### src/rtl/shift_add_multiplier_pkg.sv
// Shared definitions for the shift-and-add multiplier.
// Holds the FSM state encoding, operand width and product width.
package shift_add_multiplier_pkg;

    localparam int BITS   = 4;
    localparam int PROD_W = 2 * BITS;
    localparam int STEP_W = 2;

    typedef enum logic [1:0] {
        IDLE = 2'd0,
        RUN  = 2'd1,
        DONE = 2'd2
    } state_t;

endpackage

### src/rtl/shift_add_multiplier_four_bit_adder.sv
// four_bit_adder: 4-bit ripple-carry adder built from full-adder equations.
module four_bit_adder (
    input  logic [3:0] A,
    input  logic [3:0] B,
    input  logic       CarryIN,
    output logic [3:0] Sum,
    output logic       CarryOUT
);

    // Ripple the carry through four full-adder stages.
    always_comb begin
        logic [4:0] c;
        c    = '0;
        Sum  = '0;
        c[0] = CarryIN;
        for (int unsigned i = 0; i < 4; i++) begin
            Sum[i]   = A[i] ^ B[i] ^ c[i];
            c[i + 1] = (A[i] & B[i]) | (c[i] & (A[i] ^ B[i]));
        end
        CarryOUT = c[4];
    end

endmodule

### src/rtl/shift_add_multiplier.sv
// shift_add_multiplier: sequential 4x4 unsigned multiplier.
// One add-and-shift step per RUN cycle; four steps per operation.
// Optional macro MULT_ZERO_BYPASS_EN: a zero operand skips RUN and goes
// straight to DONE with a zero product.
module shift_add_multiplier #(
    parameter int BITS = 4
) (
    input  logic                Clk,
    input  logic                Reset,
    input  logic                Start,
    input  logic [BITS-1:0]     A,
    input  logic [BITS-1:0]     B,
    output logic                Busy,
    output logic                Done,
    output logic [2*BITS-1:0]   Product
);

    import shift_add_multiplier_pkg::*;

    state_t              r_state;
    state_t              w_next;
    logic [BITS-1:0]     r_mcand;
    logic [2*BITS:0]     r_prod;     // {carry, high, low}
    logic [STEP_W-1:0]   r_cnt;
    logic [PROD_W-1:0]   r_product;

    logic                w_accept;
    logic                w_bypass;
    logic [BITS-1:0]     w_addend;
    logic [BITS-1:0]     w_sum;
    logic                w_cout;
    logic [2*BITS:0]     w_shift;
    logic                w_unused_carry;

    // Add the multiplicand only when the current low bit is set.
    assign w_addend = r_prod[0] ? r_mcand : '0;

    four_bit_adder u_adder (
        .A        (r_prod[2*BITS-1:BITS]),
        .B        (w_addend),
        .CarryIN  (1'b0),
        .Sum      (w_sum),
        .CarryOUT (w_cout)
    );

    // The carry joins the shifted value so 15*15 keeps its top bit.
    assign w_shift = {1'b0, w_cout, w_sum, r_prod[BITS-1:1]};

    // Register bit 8 is always zero after a shift; kept for the 9-bit layout.
    assign w_unused_carry = r_prod[2*BITS];

    assign Product = r_product;

    // State register.
    always_ff @(posedge Clk) begin
        if (Reset) begin
            r_state <= IDLE;
        end else begin
            r_state <= w_next;
        end
    end

    // Next-state, acceptance and status outputs.
    always_comb begin
        w_next   = r_state;
        w_accept = 1'b0;
        w_bypass = 1'b0;
        Busy     = 1'b0;
        Done     = 1'b0;
        case (r_state)
            IDLE, DONE: begin
                Done   = (r_state == DONE);
                w_next = IDLE;
                if (Start) begin
                    w_accept = 1'b1;
                    w_next   = RUN;
`ifdef MULT_ZERO_BYPASS_EN
                    if ((A == '0) || (B == '0)) begin
                        w_bypass = 1'b1;
                        w_next   = DONE;
                    end
`endif
                end
            end
            RUN: begin
                Busy = 1'b1;
                if (r_cnt == '1) begin
                    w_next = DONE;
                end
            end
            default: begin
                w_next = IDLE;
            end
        endcase
        if (Reset) begin
            w_next = IDLE;
        end
    end

    // Operand capture, add-and-shift steps and product update.
    always_ff @(posedge Clk) begin
        if (Reset) begin
            r_mcand   <= '0;
            r_prod    <= '0;
            r_cnt     <= '0;
            r_product <= '0;
        end else if (w_accept) begin
            r_mcand <= A;
            r_prod  <= {1'b0, {BITS{1'b0}}, B};
            r_cnt   <= '0;
            if (w_bypass) begin
                r_product <= '0;
            end
        end else if (r_state == RUN) begin
            r_prod <= w_shift;
            r_cnt  <= r_cnt + 1'b1;
            if (r_cnt == '1) begin
                r_product <= w_shift[PROD_W-1:0];
            end
        end
    end

endmodule

### config.mk
export PLATFORM = ihp-sg13g2
export DESIGN_NAME = shift_add_multiplier
export DESIGN_NICKNAME = d
export VERILOG_FILES = /design/src/rtl/shift_add_multiplier_pkg.sv /design/src/rtl/shift_add_multiplier_four_bit_adder.sv /design/src/rtl/shift_add_multiplier.sv
export SDC_FILE = /design/constraint.sdc
export NUM_CORES = 1
export LEC_CHECK = 0
export ABC_AREA = 1
export BUFFER_PORTS_ARGS = -buffer_cell sg13g2_buf_1
export CAP_MARGIN = 15
export CORE_AREA = 25 25 99 102
export DETAILED_ROUTE_END_ITERATION = 7
export DIE_AREA = 0 0 124 127
export PLACE_DENSITY_LB_ADDON = 0.3
export SLEW_MARGIN = 0
export SYNTH_ARGS = -nofsm -noshare
export SYNTH_HDL_FRONTEND = slang
export SYNTH_SLANG_ARGS = --single-unit
### constraint.sdc
create_clock -name Clk -period 1.05 [get_ports Clk]
set_input_delay 0 -clock Clk [delete_from_list [all_inputs] [get_ports Clk]]
set_output_delay 0 -clock Clk [all_outputs]
set_load 0.03 [all_outputs]
==> impl_metrics.ini, run 1 <==
[status]
status = complete, no violations

[clocking]
insertion_delay_ns = 0.19
cts_sinks = 24
numCtsBuffers = 5
path_clk_slew_ns = 0.04
root_buffer = buf_4
cts_tree = done
h-tree-depth = 2
clk_path_buf_depth = 2

[synthesis]
synth_top_cell_area_share_pct = 55.3
synth-compound-area-share_pct = 19.1
ys_seq_area_share_pct = 55.3
synth_comb_area_leader = compound AO/OA/AOI/OAI gates
yosysMostFrequentCell = dfrbpq_1
syn-mean-instance-area_sq_um = 15.6
synthMuxAreaShare_pct = 0
synthDistinctLibCells = 18
synthTopCellsByArea = dfrbpq_1, o21ai_1, a21oi_1
synth-warning-count = 1
synth_xor_area_share_pct = 2.73
synth_seq_cells = 24
synth_simple_gate_area_share_pct = 15.1
synthTopCellsByCount = dfrbpq_1, o21ai_1, a21oi_1
syn-cell-area_sq_um = 2130
synth_area_leader_cell = dfrbpq_1
synthCells = 136
synth-main-ff-cell = dfrbpq_1

[detailed_routing]
drtAntennaViolNets = 0
firstDrtPassIters = 4
totalWireLength_mm = 3.89
via_count = 978
drc = 0
viasPerCell = 5.12
routed-wl-metal3_mm = 1.43
wl_metal4_um = 73
wl_per_cell_um = 20.4
wl_metal2_mm = 2.38
drt-initial-drc-count = 67

[sta]
finalHoldViolCount = 0
max-slew-margin-rel_pct = 92.2
drv_slew = 0
min_period_ns = 0.943
setup_viol = 0
post-route-period-util_pct = 89.8
tightest_slew_ns = 0.195
fanout_violations = 0
fmax_mhz = 1060
clock_skew_ns = 0.00281

[flow_run]
drv_cap = 0

[placement]
dp_cells = 183
numPortBuffers = 20
hpwl_mm = 3.04
finalWeightedCongestion = 0.478

[setup_path]
endpoint_kind = flip-flop
crit_path_cell_trace = nand2_1, nor2_2, inv_1, o21ai_1, nand2_1, nand2_1, nand2_1, nand2_1, a21oi_1
worstSetupPathType = reg2reg
crit_required_ns = 1.12
startpoint_type = flip-flop
cp.arrival_ns = 1.02
crit_path_frequent_cell = nand2_1
critPathMaxFanout = 8
cp_slowest_cell = dfrbpq_2
slowest_delay_ns = 0.23

[layout]
drive_above_1_share_pct = 8.90
fill_cells = 322
seqCellArea_sq_um = 1180
diodes = 0
fin_cells = 191
synthToLayoutAreaGrowth_pct = 21.8
multi_input_area_sq_um = 802
finalNetCount = 204

[power]
power_mw = 1.80
cellLeakagePower_nw = 175
clockPowerShare_pct = 20.1
ir_drop_v = 0.00341
seqPwrFrac_pct = 72.3
intPower_mw = 1.51
p_sw_share_pct = 16.4
p_per_area_nw_per_um2 = 697
power_switching_uw = 295
power_frac_comb_pct = 7.6

[floorplan]
initial_core_util_pct = 40.3
rows = 19
fp.dieH_um = 127
core_sq_um = 5270
die_w_um = 124
die-area_sq_um = 15700
nWellTaps = 0
io_pins = 21

[grt]
grt_antenna_before_repair = 0
first_global_vias = 1014
track_usage_pct = 3.59
grt_pass1_wl_mm = 6.15
grt_overflow = 0
grt_max_degree = 9

[hold_path]
hold_class = in2reg
==> cell usage in the layout (no fill, tap or decap), drive strengths merged, types with 3 or more instances in the layout <==
cell type,count
a221oi,3
tiehi,24
inv,20
a21oi,19
nand2,14
o21ai,21
nor2,13
nor2b,5
nor3,4
xnor2,3
dfrbpq,24
nand3,3
buf,35
==> metal layers <==
metal / track usage, % / part of all wire [%]
Metal2: 10.1 / 61
Metal5: 0 / 0
Metal4: 0 / 1.9
Metal3: 4.95 / 37
==> worst max-delay path: cells and delay by family (launching register included) <==
family	cells	cell delay, ns
buffers and inverters	1	0.05
and+or+nand+nor	6	0.44
DFF	1	0.23
AOI/OAI and AO/OA	2	0.10
==> power by group through the flow <==
stage	sequential, mW	combinational (mW)	clock [mW]
after floorplan	1.31	0.0916	0
after global placement	1.32	0.125	0
after detailed placement	1.32	0.130	0
after CTS	1.30	0.133	0.377
after global routing	1.31	0.157	0.414
final	1.30	0.136	0.363
==> registers in the layout, summed over array words and instances (netlist names) <==
signal	count
Product	8
r_prod	8
r_mcand	4
r_cnt	2
r_state	2
==> timing repair <==
item | CTS | global route
hold buffers | 1 | 0
endpoints found under the setup margin | 2 | 9
resized for setup | 1 | 6
endpoints found under the hold margin | 2 | 0
pin swaps | 0 | 1
cloned | 0 | 0
setup buffers | 0 | 2
==> cell type report <==
cell class                 count  area share [%]
sequential                    24            45.5
multi-input combinational     87            31.0
timing repair buffer          31            9.67
tie                           24            6.73
inverter                      20            4.34
clock buffer                   5            2.80
==> per-stage QoR <==
step,setup TNS [ns],setup slack (ns),utilization [%],area (sq um),hold WS [ns]
after detailed placement,0,0.0580,46.6,2460,0.204
after CTS,0,0.0333,48.4,2550,0.00911
after global routing,-0.000217,-0.000217,49.1,2590,0.0159
after global placement,0,0.124,46.6,2460,0.190
after floorplan,0,0.187,-,2290,0.0527
final,0,0.107,49.1,2590,0.0149
==> cell families (layout without fill, tap and decap cells) <==
logic type,Yosys count,in the layout
AO/OA/AOI/OAI,43,43
XOR/XNOR,4,4
flip-flops,24,24
other,1,24
AND/OR/NAND/NOR,40,40
buffers and inverters,24,56
==> final timing paths <==
kind	start	endpoint	slack, ns	depth (start not counted)
hold reg to reg	r_mcand[3]	r_mcand[3]	0.30	2
hold / removal	B[2]	r_prod[2]	0.01	3
setup / recovery	r_prod[0]	r_prod[6]	0.11	9
setup reg to reg	r_prod[0]	r_prod[6]	0.11	9
No activity file was read; power rests on OpenSTA's default activity.
==> inputs of run 2 (changes only) <==
--- a/config.mk
+++ b/config.mk
@@ -8,6 +8,8 @@
 export ABC_AREA = 1
 export BUFFER_PORTS_ARGS = -buffer_cell sg13g2_buf_1
 export CAP_MARGIN = 15
+export CELL_PAD_IN_SITES_DETAIL_PLACEMENT = 1
+export CELL_PAD_IN_SITES_GLOBAL_PLACEMENT = 1
 export CORE_AREA = 25 25 99 102
 export DETAILED_ROUTE_END_ITERATION = 7
 export DIE_AREA = 0 0 124 127
==> constraint.sdc (replaced) <==
create_clock -name Clk -period 1.15 [get_ports Clk]
set_input_delay 0 -clock Clk [delete_from_list [all_inputs] [get_ports Clk]]
set_output_delay 0 -clock Clk [all_outputs]
set_load 0.03 [all_outputs]
==> run 2 against run 1 <==
Effect of this change:
- utilization decreased by 0.62 points
- combinational power down 9%
- largest cell class unchanged
- sequential power is 8% lower
- first-iteration DRC count decreased by 34%
==> impl_metrics.ini, run 2 (synthesis gave the netlist of run 1 again) <==
[status]
status = complete, no violations

[clocking]
path_clk_slew_ns = 0.05
cts_sinks = 24
clk_path_buf_depth = 2
insertion_delay_ns = 0.19
h-tree-depth = 2
numCtsBuffers = 5
cts_tree = done
root_buffer = buf_4

[grt]
grt_overflow = 0
grt_pass1_wl_mm = 6.78
grt_max_degree = 9
grt_antenna_before_repair = 0
track_usage_pct = 3.94
first_global_vias = 1069

[detailed_routing]
routed-wl-metal3_mm = 1.60
viasPerCell = 5.27
firstDrtPassIters = 4
drc = 0
drt-initial-drc-count = 44
totalWireLength_mm = 4.22
drtAntennaViolNets = 0
via_count = 1001
wl_metal4_um = 41
wl_metal2_mm = 2.58
wl_per_cell_um = 22.2

[floorplan]
initial_core_util_pct = 40.3
io_pins = 21
fp.dieH_um = 127
core_sq_um = 5270
nWellTaps = 0
rows = 19
die-area_sq_um = 15700
die_w_um = 124

[hold_path]
hold_class = in2reg

[setup_path]
critPathMaxFanout = 8
cp_slowest_cell = dfrbpq_2
startpoint_type = flip-flop
endpoint_kind = flip-flop
cp.arrival_ns = 1.08
slowest_delay_ns = 0.24
crit_path_cell_trace = nand2_1, nor2_1, a21oi_1, nor2b_1, nor2b_1, nor2_1, nor3_1, nor2_1
crit_path_frequent_cell = nor2_1
crit_required_ns = 1.22
worstSetupPathType = reg2reg

[power]
cellLeakagePower_nw = 156
p_per_area_nw_per_um2 = 646
ir_drop_v = 0.00276
power_mw = 1.65

[sta]
fmax_mhz = 995
drv_slew = 0
rsz0062_at_grt = no
max-slew-margin-rel_pct = 89.2
setup_tns_ns = 0
min_period_ns = 1.00
finalHoldViolCount = 0
post-route-period-util_pct = 87.4
tightest_slew_ns = 0.272
clock_skew_ns = 0.00346
setup_viol = 0
fanout_violations = 0

[layout]
final_cell_area_sq_um = 2560
finalNetCount = 203
diodes = 0
synthToLayoutAreaGrowth_pct = 20.2
layout_common_cells = buf_1, tiehi, dfrbpq_1
final_common_cell = buf_1
drive_above_1_share_pct = 5.79

[flow_run]
drv_cap = 0

[placement]
numPortBuffers = 20
placed_area_sq_um = 2470
finalWeightedCongestion = 0.487
hpwl_mm = 3.37
## run 2: cell count changes in the layout (fill, tap and decap cells not counted)
cell / delta
a21oi_2: -1
buf_1: +1
nand2_1: +1
buf_2: -1
nor2_2: -2
nand2_2: -1
a21oi_1: +1
nor2_1: +2
buf_4: -1
## run 2: repair_timing
item | in CTS | in global routing
hold endpoints to repair | 3 | 0
hold buffers | 1 | 0
resized for setup | 0 | 1
setup buffers | 0 | 0
setup endpoints to repair | 0 | 4
## run 2: layout make-up
cell class	instances	area (sq um)
inverters	20	112
multi-input cells	87	786
clock buffers	5	72.6
repair buffers	30	234
tie cells	24	174
flip-flops and latches	24	1180
fillers	400	2720
## run 2: layer usage
layer	global-route usage (%)	vias to the layer above	share of wire [%]
Metal1	-	550	-
Metal2	11.0	439	61
Metal3	5.46	12	38
Metal4	0	0	0.97
Metal5	0	-	0
## run 2: critical path: cells and delay by family (launching register included)
family           cells  cell delay [ns]
flip-flops           1             0.24
AND/OR/NAND/NOR      7             0.55
AO/OA/AOI/OAI        1             0.11
## run 2: worst paths after layout
kind	depth (start not counted)	from	end	slack (ns)
worst max-delay path	8	r_prod[0]	r_prod[7]	0.15
worst min-delay path	3	A[3]	r_mcand[3]	0.008
worst max register to register	8	r_prod[0]	r_prod[7]	0.15
worst min register to register	2	r_mcand[3]	r_mcand[3]	0.30
## run 2: metrics by stage
step	setup slack [ns]	cells	hold WS [ns]	utilization, %
global placement	0.194	184	0.190	46.7
floorplan	0.287	159	0.0527	-
finish	0.145	190	0.00837	48.5
global route	0.0343	190	0.0103	48.5
detailed placement	0.130	184	0.192	46.7
CTS	0.109	190	0.00801	48.4
## run 2: power breakdown
part           total (mW)  internal [mW]  switching, mW
sequential           1.19           1.17         0.0177
combinational       0.124         0.0413         0.0830
clock               0.337          0.160          0.176
total                1.65           1.37          0.277
